## src/rtl/kmap_result_capture.sv

```systemverilog
// rtl/kmap_result_capture.sv - capture stage storing K-map output nibbles by input code (optional KMAP_CAPTURE_CHECK_EN golden compare)
module kmap_result_capture #(
    parameter logic [31:0] GOLDEN = 32'h0000_0000
) (
    input  logic       clk,
    input  logic       rst,
    input  logic       start,
    input  logic [2:0] in_code,
    input  logic [3:0] in_data,
    input  logic       in_valid,
    output logic       in_ready,
    output logic       busy,
    output logic       done,
    output logic [7:0] filled,
    output logic [5:0] ones_total,
    input  logic [2:0] rd_addr,
    output logic [3:0] rd_data,
    output logic       err,
    output logic [7:0] mismatch
);

    typedef enum logic [1:0] {
        IDLE    = 2'd0,
        CAPTURE = 2'd1,
        DONE    = 2'd2
    } state_t;

    state_t     state;
    state_t     state_next;
    logic [3:0] mem [8];
    logic       accept;
    logic [7:0] filled_upd;

    function automatic logic [5:0] pop4(input logic [3:0] d);
        pop4 = 6'(d[0]) + 6'(d[1]) + 6'(d[2]) + 6'(d[3]);
    endfunction

    assign accept     = in_valid && in_ready && !start;
    assign filled_upd = filled | (8'd1 << in_code);
    assign rd_data    = mem[rd_addr];

    always_ff @(posedge clk or negedge rst) begin
        if (!rst) begin
            state <= IDLE;
        end else begin
            state <= state_next;
        end
    end

    always_comb begin
        state_next = state;
        in_ready   = 1'b0;
        busy       = 1'b0;
        done       = 1'b0;
        case (state)
            IDLE: begin
                if (start) state_next = CAPTURE;
            end
            CAPTURE: begin
                in_ready = 1'b1;
                busy     = 1'b1;
                // start wins over a same-cycle beat, so completion is only reachable without it
                if (!start && accept && filled_upd == 8'hFF) state_next = DONE;
            end
            DONE: begin
                done = 1'b1;
                if (start) state_next = CAPTURE;
            end
            default: state_next = IDLE;
        endcase
    end

    always_ff @(posedge clk or negedge rst) begin
        if (!rst) begin
            filled     <= 8'h00;
            ones_total <= 6'd0;
            for (int i = 0; i < 8; i++) mem[i] <= 4'h0;
        end else if (start) begin
            filled     <= 8'h00;
            ones_total <= 6'd0;
            for (int i = 0; i < 8; i++) mem[i] <= 4'h0;
        end else if (accept) begin
            mem[in_code] <= in_data;
            filled       <= filled_upd;
            // old entry's bits leave the total, so overwrites never double count
            ones_total   <= ones_total - pop4(mem[in_code]) + pop4(in_data);
        end
    end

`ifdef KMAP_CAPTURE_CHECK_EN
    logic [7:0] mis_q;
    logic       err_q;
    logic [7:0] mis_next;

    always_comb begin
        mis_next          = mis_q;
        mis_next[in_code] = (in_data != GOLDEN[{in_code, 2'b00} +: 4]);
    end

    always_ff @(posedge clk or negedge rst) begin
        if (!rst) begin
            mis_q <= 8'h00;
            err_q <= 1'b0;
        end else if (start) begin
            mis_q <= 8'h00;
            err_q <= 1'b0;
        end else if (accept) begin
            mis_q <= mis_next;
            err_q <= |mis_next;
        end
    end

    assign mismatch = mis_q;
    assign err      = err_q;
`else
    logic unused_golden;
    assign unused_golden = ^GOLDEN;
    assign mismatch      = 8'h00;
    assign err           = 1'b0;
`endif

endmodule
```

## config.mk

```make
export PLATFORM = ihp-sg13g2
export DESIGN_NAME = kmap_result_capture
export DESIGN_NICKNAME = d
export VERILOG_FILES = /design/src/rtl/kmap_result_capture.sv
export SDC_FILE = /design/constraint.sdc
export NUM_CORES = 1
export LEC_CHECK = 0
export BUFFER_PORTS_ARGS = -buffer_cell sg13g2_buf_1
export CAP_MARGIN = 10
export CORE_MARGIN = 17
export CORE_UTILIZATION = 50
export CTS_BUF_LIST = sg13g2_buf_16
export CTS_CLUSTER_SIZE = 7
export DETAILED_ROUTE_END_ITERATION = 7
export MAX_ROUTING_LAYER = Metal4
export PLACE_DENSITY_LB_ADDON = 0.1
export SYNTH_ARGS = -nofsm -noshare
export SYNTH_HDL_FRONTEND = slang
export SYNTH_SLANG_ARGS = --single-unit
```

## constraint.sdc

```tcl
create_clock -name clk -period 2.3 [get_ports clk]
set_input_delay 0.23 -clock clk [delete_from_list [all_inputs] [get_ports clk]]
set_output_delay 0.23 -clock clk [all_outputs]
set_load 0.01 [all_outputs]
```

==> results of run 1 <==
critical path, delay by kind of cell:
kind | cells | cell delay, ns
AO/OA/AOI/OAI | 2 | 0.21
XOR/XNOR | 1 | 0.21
AND/OR/NAND/NOR | 4 | 0.57
multiplexers | 3 | 0.59
buffers and inverters | 2 | 0.33
cell families (layout without fill, tap and decap cells):
kind of cell / after synthesis / in the layout / synth area share (%)
other: 1 / 9 / 0.122
and+or+nand+nor: 165 / 165 / 24.6
DFF: 48 / 48 / 39.5
buffers and inverters: 39 / 87 / 6.53
muxes: 28 / 28 / 12.9
xor gates and xnor gates: 11 / 11 / 2.69
AOI/OAI and AO/OA: 83 / 83 / 13.6
layer usage:
metal,up-vias,global-route usage [%]
Metal1,1458,-
Metal3,71,13.1
Metal2,1311,19.9
Metal4,0,0
Metal5,-,-
Yosys cell counts:
cell / instances
mux2_1: 14
nand4_1: 6
or2_1: 3
a21o_1: 4
nor3_1: 8
and2_1: 6
a21oi_1: 46
a22oi_1: 4
o21ai_1: 23
xor2_1: 3
tielo: 1
and2_2: 1
nor4_1: 4
nand2_1: 46
buf_4: 3
nand2b_1: 29
dfrbpq_1: 48
nor2_1: 33
nor2_2: 1
inv_1: 4
nor3_2: 1
and4_1: 1
buf_16: 1
or3_1: 4
buf_2: 2
nor4_2: 2
or4_1: 3
a221oi_1: 3
a21oi_2: 2
nor2b_1: 8
nand3b_1: 4
buf_1: 26
a21o_2: 1
xnor2_1: 8
nand3_1: 4
mux2_2: 1
and3_1: 1
mux4_1: 13
buf_8: 3
stage by stage:
stage	utilization, %	TNS (ns)	hold slack [ns]	worst slack [ns]
finish	57.7	0	0.318	0.179
global route	57.7	0	0.333	0.0154
CTS	57.6	0	0.319	0.153
detailed placement	54.1	-0.00836	0.311	-0.00836
global placement	54.1	0	0.307	0.0532
floorplan	-	0	0.292	0.396
state kept, by name, indices dropped and copies added (netlist names):
| signal | count |
|---|---|
| mem | 32 |
| state | 2 |
| ones_total | 6 |
| filled | 8 |
area by class of cell:
type                    instances  area (sq um)  area share [%]
multi-input cells             287          3200            48.3
flip-flops and latches         48          2350            35.5
repair buffers                 74           575            8.69
clock buffers                   9           408            6.17
tie cells                       9          65.3           0.987
inverters                       4          21.8           0.329
power by group:
part | internal [mW] | total [mW] | switching (mW)
Clock | 0.568 | 0.822 | 0.254
Combinational | 0.152 | 0.338 | 0.186
Sequential | 1.18 | 1.21 | 0.0265
final timing paths:
kind	from	end	slack (ns)	depth (start not counted)
setup / recovery	in_code[1]	ones_total[2]	0.18	12
hold / removal	filled[5]	filled[5]	0.32	2
setup reg to reg	ones_total[0]	ones_total[2]	0.25	10
hold reg to reg	filled[5]	filled[5]	0.32	2
max in group asynchronous	rst	mem[21]	1.30	4
min in group asynchronous	rst	filled[2]	0.33	1
==> impl_metrics.tcl, run 1 <==
set metrics [dict create \
    arrival_ns 2.16 \
    cts_setup_buffers 0 \
    clk_pin_slew_ns 0.02 \
    cap_violations 0 \
    yosysSeqAreaShare_pct 39.5 \
    start_kind "primary input" \
    cts-root-buf "buf_16" \
    rsz0062_at_grt "no" \
    metal2_length_um 6350 \
    placed_cells 422 \
    synth_cell_types 39 \
    highest_layer "Metal4" \
    overflow 0 \
    core_region_area_sq_um 11500 \
    crit_path_max_fanout 8 \
    synth_cells 375 \
    clk_path_buf_depth 2 \
    viasPerCell 6.59 \
    leakage_nw 338 \
    drcViolationCount 0 \
    final_cell_mix "buf_1, dfrbpq_1, nand2_1, a21oi_1, nor2_1" \
    synth_top_area_share_pct 39.5 \
    syn_area_sq_um 5950 \
    ant_nets 0 \
    hold_class "reg2reg" \
    instances_no_fill 431 \
    synth_top_area_cell "dfrbpq_1" \
    clock_skew_ns 0.00137 \
    clk_latency_ns 0.16 \
    drive_gt1_share_pct 5.34 \
    drt_iter0_drc 123 \
    nets 447 \
    crit_path_frequent_cell "buf_1" \
    grt_start_max_net_pins 9 \
    fp.dieArea_sq_um 20500 \
    cts_tree "done" \
    track_usage_pct 11.2 \
    power_density_nw_per_um2 358 \
    cts_hold_buf 0 \
    path_cells "buf_1, buf_1, mux4_1, mux2_2, xor2_1, nand3b_1, o21ai_1, nor3_2, nor4_2, mux2_1, or3_1, a21oi_1" \
    finalSetupViolCount 0 \
    wl_metal3_um 5300 \
    fillCellCount 625 \
    gp_congestion 0.580 \
    die_y_um 143 \
    tightest_slew_ns 0.662 \
    slew_viol_final 0 \
    place_area_sq_um 6210 \
    worstPathRequired_ns 2.34 \
    die_width_um 143 \
    start_util_pct 51.8 \
    syn_to_final_growth_pct 11.4 \
    fin_area_sq_um 6620 \
    status "complete, no violations" \
    synth_area_per_cell_sq_um 15.9 \
    synth_area_leaders "dfrbpq_1, mux4_1, a21oi_1, nand2_1, nand2b_1" \
    io_pins 44 \
    fmax_ghz 0.472 \
    rows 28 \
    grt_pass1_vias 2878 \
    antennaDiodeCount 0 \
    setup.worst_path.end_class "flop" \
    post_cts_resized 0 \
    slowest_delay_ns 0.23 \
    wl_metal4_um 309 \
    first_pass_iters 4 \
    via_count 2840 \
    fanout_violations 0 \
    grt_pass1_wl_um 18500 \
    cts_buffers 9 \
    slowest_stage "nor4_2" \
    slew_headroom_pct 73.6 \
    ys_ff_latch 48 \
    min_period_ns 2.12 \
    power_mw 2.37 \
    nWellTaps 0 \
    cts_sinks 48 \
    avgRoutedWirePerCell_um 27.8 \
    synth_warnings 1 \
    htreeDepth 3 \
    routed_wl_um 12000 \
    portBuffers 34 \
    antenna_found_initial 0 \
    critPathKind "in2reg" \
    layout_commonest_cell "buf_1" \
    peakVddDrop_mv 3.40 \
    hpwl_um 9180 \
    fin_crit_sh_pct 92.2 \
    finalHoldViolCount 0 \
]
No activity file was read; power rests on OpenSTA's default activity.
==> run 2, diff against run 1 <==
--- a/config.mk
+++ b/config.mk
@@ -8,7 +8,7 @@
 export BUFFER_PORTS_ARGS = -buffer_cell sg13g2_buf_1
 export CAP_MARGIN = 10
 export CORE_MARGIN = 17
-export CORE_UTILIZATION = 50
+export CORE_UTILIZATION = 55
 export CTS_BUF_LIST = sg13g2_buf_16
 export CTS_CLUSTER_SIZE = 7
 export DETAILED_ROUTE_END_ITERATION = 7
==> run 2 against run 1 <==
Count of clock-buffer cells in the layout unchanged; critical path depth is the same; fmax fell by 1.6%; clock power decreased by 0.9%; largest power group unchanged.
==> impl_metrics.tcl, run 2 (synthesized netlist as in run 1, its figures left out) <==
set metrics [dict create \
    cap_violations 0 \
    final_cell_mix "buf_1, dfrbpq_1, nand2_1, a21oi_1, nor2_1" \
    power_frac_seq_pct 51.0 \
    clk_latency_ns 0.16 \
    cts_buffers 9 \
    clk_path_buf_depth 2 \
    layout_commonest_cell "buf_1" \
    clkPwrFrac_pct 34.4 \
    routed_wl_um 11600 \
    crit_path_max_fanout 8 \
    drive_gt1_share_pct 5.28 \
    finalHoldViolCount 0 \
    placed_cells 427 \
    reg_top3 "mem x32, filled x8, ones_total x6" \
    grt_start_max_net_pins 9 \
    fin_crit_sh_pct 93.7 \
    viasPerCell 6.60 \
    rows 27 \
    avgRoutedWirePerCell_um 26.7 \
    leakage_nw 283 \
    portBuffers 34 \
    hold_class "in2reg" \
    ant_nets 0 \
    track_usage_pct 11.9 \
    largest_reg_flops 32 \
    antenna_found_initial 0 \
    clk_pin_slew_ns 0.02 \
    rsz0062_at_grt "no" \
    nets 452 \
    peakVddDrop_mv 4.72 \
    largest_register "mem" \
    overflow 0 \
    antennaDiodeCount 0 \
    internal-power_mw 1.91 \
    min_period_ns 2.16 \
    htreeDepth 3 \
    tightest_slew_ns 0.413 \
    die_width_um 138 \
    grt_pass1_wl_um 18700 \
    arrival_ns 2.19 \
    status "complete, no violations" \
    hpwl_um 9160 \
    drcViolationCount 0 \
    clock_skew_ns 0.00442 \
    critPathKind "in2reg" \
    fp.dieArea_sq_um 19000 \
    setup.worst_path.end_class "flop" \
    fanout_violations 0 \
    slew_headroom_pct 83.5 \
    cts_tree "done" \
    switching_share_pct 19.5 \
    p_switching_uw 463 \
    via_count 2879 \
    combPwrFrac_pct 14.6 \
    io_pins 44 \
    power_density_nw_per_um2 356 \
    cts_sinks 48 \
    preCtsSetupSlack_ns -0.00376 \
    start_kind "primary input" \
    syn_to_final_growth_pct 11.9 \
    nWellTaps 0 \
    worstPathRequired_ns 2.34 \
    cts_setup_buffers 0 \
    fmax_ghz 0.464 \
    slew_viol_final 0 \
    first_pass_iters 4 \
    instances_no_fill 436 \
    grt_pass1_vias 2801 \
    drt_iter0_drc 184 \
    start_util_pct 56.2 \
    post_cts_resized 0 \
    fin_ws_ns 0.144 \
    finalSetupViolCount 0 \
    die_y_um 138 \
    gp_congestion 0.584 \
    cts_hold_buf 0 \
    cts-root-buf "buf_16" \
    core_region_area_sq_um 10600 \
]
-- run 2: path summary, 6_finish.rpt --
check	slack [ns]	cells past startpoint	end	from
max	0.14	12	ones_total[2]	in_code[0]
min	0.29	2	ones_total[2]	start
max reg2reg	0.29	11	ones_total[2]	ones_total[0]
min reg2reg	0.32	2	mem[10]	mem[10]
max in group asynchronous	1.35	3	mem[16]	rst
min in group asynchronous	0.38	1	filled[0]	rst
-- run 2: routing by layer --
| layer | vias to the layer above | global-route usage [%] | routed length, um |
|---|---|---|---|
| Metal5 | - | - | 0 |
| Metal4 | 0 | 0 | 475 |
| Metal3 | 75 | 12.7 | 5140 |
| Metal2 | 1329 | 22.7 | 6030 |
| Metal1 | 1475 | - | - |
-- run 2: critical path, stage by stage --
cell,delay [ns]
buf_1,0.15
buf_4,0.18
mux4_1,0.23
mux2_2,0.18
xor2_1,0.21
nand3b_1,0.13
o21ai_1,0.14
nor3_2,0.09
nor4_2,0.23
mux2_1,0.22
or3_1,0.13
a21oi_1,0.07
-- run 2: stage by stage --
step / TNS [ns] / hold WS (ns) / cell area [sq um] / power (mW) / utilization [%]
after floorplan: 0 / 0.292 / 6000 / 1.47 / -
after global placement: 0 / 0.311 / 6250 / 1.55 / 59.0
after detailed placement: -0.00376 / 0.313 / 6250 / 1.56 / 59.0
after CTS: 0 / 0.273 / 6650 / 2.38 / 62.9
after global routing: 0 / 0.307 / 6650 / 2.44 / 62.9
final: 0 / 0.292 / 6650 / 2.37 / 62.9
-- run 2: power by group through the flow --
stage	Sequential [mW]	Combinational, mW	Clock [mW]
after CTS	1.21	0.344	0.824
final	1.21	0.346	0.815
after global routing	1.21	0.380	0.852
after global placement	1.22	0.336	0
after floorplan	1.22	0.251	0
after detailed placement	1.22	0.343	0
-- run 2: layout make-up --
cell class,instances,area (sq um)
Timing Repair Buffer,79,608
Clock buffer,9,408
Fill cell,528,3930
Sequential cell,48,2350
Tie cell,9,65.3
Inverter,4,21.8
Multi-Input combinational cell,287,3200
==> run 3, diff against run 2 <==
==> constraint.sdc (replaced) <==
create_clock -name clk -period 2.25 [get_ports clk]
set_input_delay 0.225 -clock clk [delete_from_list [all_inputs] [get_ports clk]]
set_output_delay 0.225 -clock clk [all_outputs]
set_load 0.01 [all_outputs]
==> run 3 against run 2 <==
Sequential power about the same; worst setup slack got worse by 0.0066 ns; cell count increased by 0.46%; non-clock buffer count increased by 2; critical path depth unchanged; clock skew increased by 0.00092 ns; total power increased by 2.5%; count of clock-buffer cells in the layout unchanged; cell area increased by 0.19%; via count increased by 1.6%.
==> impl_metrics.tcl, run 3 (synthesized netlist as in run 1, its figures left out) <==
set metrics [dict create \
    status "complete, no violations" \
    arrival_ns 2.15 \
    path_cells "buf_1, buf_1, mux4_1, mux2_2, o21ai_1, nand4_1, and2_2, and4_1, nor4_2, mux2_1, or3_1, a21oi_1" \
    crit_path_max_fanout 8 \
    grt_pass1_vias 2932 \
    viasPerCell 6.68 \
    fin_util_pct 63.0 \
    fillCellCount 550 \
    crit-reg2reg-launch "ones_total[0]" \
    ant_nets 0 \
    drcViolationCount 0 \
    die_width_um 138 \
    fmax_ghz 0.473 \
    clkPwrFrac_pct 34.3 \
    holdWs_ns 0.318 \
    power_mw 2.43 \
    highest_layer "Metal4" \
    syn_to_final_growth_pct 12.1 \
    nets 454 \
    slew_viol_final 0 \
    metal2_length_um 6390 \
    critical_path_depth 12 \
    drt_iter0_drc 212 \
    die_y_um 138 \
    fp.dieArea_sq_um 19000 \
    fin_ws_ns 0.137 \
    cts_tree "done" \
    rows 27 \
    critPathKind "in2reg" \
    p_switching_uw 478 \
    htreeDepth 3 \
    tightest_slew_ns 0.401 \
    drive_gt1_share_pct 5.71 \
    cts-root-buf "buf_16" \
    cap_violations 0 \
    track_usage_pct 12.2 \
    internal-power_mw 1.95 \
    portBuffers 34 \
    timing.setup.tns_ns 0 \
    core_region_area_sq_um 10600 \
    wl_metal4_um 383 \
    gp_congestion 0.578 \
    peakVddDrop_mv 12.0 \
    rsz0062_at_grt "no" \
    preCtsSetupSlack_ns -0.0239 \
    instances_no_fill 438 \
    r2r_cells 12 \
    via_count 2926 \
    path_buf_inv 2 \
    start_kind "primary input" \
    hpwl_um 9260 \
    power_density_nw_per_um2 364 \
    placed_cells 427 \
    worstPathRequired_ns 2.29 \
    fanout_violations 0 \
    clock_skew_ns 0.00534 \
    layout_commonest_cell "buf_1" \
    clk_pin_slew_ns 0.02 \
    switching_share_pct 19.7 \
    regArea_sq_um 2350 \
    grt_start_max_net_pins 9 \
    slowest_stage "mux4_1" \
    nWellTaps 0 \
    avgRoutedWirePerCell_um 27.1 \
    min_period_ns 2.11 \
    antenna_found_initial 0 \
    clk_path_buf_depth 2 \
    fin_area_sq_um 6670 \
    slowest_delay_ns 0.24 \
    r2r_setup_slack_ns 0.23 \
    overflow 0 \
    leakage_nw 278 \
    min_path_cells 2 \
    start_util_pct 56.2 \
    fin_crit_sh_pct 93.9 \
    endpoint "ones_total[2]" \
    reg_top3 "mem x32, filled x8, ones_total x6" \
    finalSetupViolCount 0 \
    largest_reg_flops 32 \
    first_pass_iters 4 \
    finalHoldViolCount 0 \
    antennaDiodeCount 0 \
    slew_headroom_pct 84.0 \
    final_cell_mix "buf_1, dfrbpq_1, nand2_1, a21oi_1, nor2_1" \
    cts_buffers 9 \
    place_area_sq_um 6240 \
    io_pins 44 \
    setup.worst_path.end_class "flop" \
    combPwrFrac_pct 14.8 \
    grt_pass1_wl_um 19200 \
    routed_wl_um 11900 \
    power_frac_seq_pct 50.9 \
    cts_hold_buf 0 \
    largest_register "mem" \
    cp_top_family "simple AND/OR/NAND/NOR gates" \
    wl_metal3_um 5100 \
    crit_path_frequent_cell "buf_1" \
    clk_latency_ns 0.16 \
    cp-startpoint "in_code[0]" \
    hold_class "reg2reg" \
    reg2reg_to "ones_total[3]" \
    multi_input_area_sq_um 3200 \
    cts_sinks 48 \
]
[run 3: cell types whose count changed in the layout (fill, tap and decap cells not counted)]
cell	delta
mux2_1	-1
buf_2	+2
mux2_2	+1
buf_1	+1
buf_4	-1
[run 3: how the worst min path moves through the flow]
stage               slack (ns)     start       end
floorplan                 0.29   mem[23]   mem[23]
global placement          0.31   mem[23]   mem[23]
detailed placement        0.31   mem[23]   mem[23]
CTS                       0.32   mem[23]   mem[23]
global route              0.34  in_valid  state[0]
finish                    0.32   mem[23]   mem[23]
[run 3: repair_timing]
item / 4_1_cts / 5_1_grt
setup buffers: 0 / 2
endpoints found under the setup margin: 0 / 4
endpoints found under the hold margin: 0 / 0
gates resized for setup: 0 / 1
[run 3: power by group through the flow]
stage	registers [mW]	clock network, mW	logic, mW
4_1_cts	1.24	0.846	0.351
3_5_place_dp	1.24	0	0.350
5_1_grt	1.24	0.874	0.394
6_report	1.24	0.833	0.359
3_3_place_gp	1.24	0	0.342
2_1_floorplan	1.24	0	0.257
[run 3: metal layers]
metal | vias up | global-route usage, %
Metal2 | 1382 | 22.9
Metal3 | 70 | 13.2
Metal1 | 1474 | -
Metal5 | - | -
Metal4 | 0 | 0.0732
[run 3: worst reg2reg max path, stage delays in order (launching register included)]
cell and delay, ns:
dfrbpq_1 0.23, xor2_1 0.15, xnor2_1 0.12, buf_2 0.13, buf_1 0.09, xor2_1 0.17, or4_1 0.14, nand4_1 0.18
nor3_2 0.16, nor3_1 0.09, a21o_2 0.17, o21ai_1 0.11, mux2_1 0.18
[run 3: final cells by class]
cell class	count	share of cell area (%)
Timing Repair Buffer	81	9.28
Sequential cell	48	35.3
Multi-Input combinational cell	287	48.0
Tie cell	9	0.980
Inverter	4	0.327
Clock buffer	9	6.12
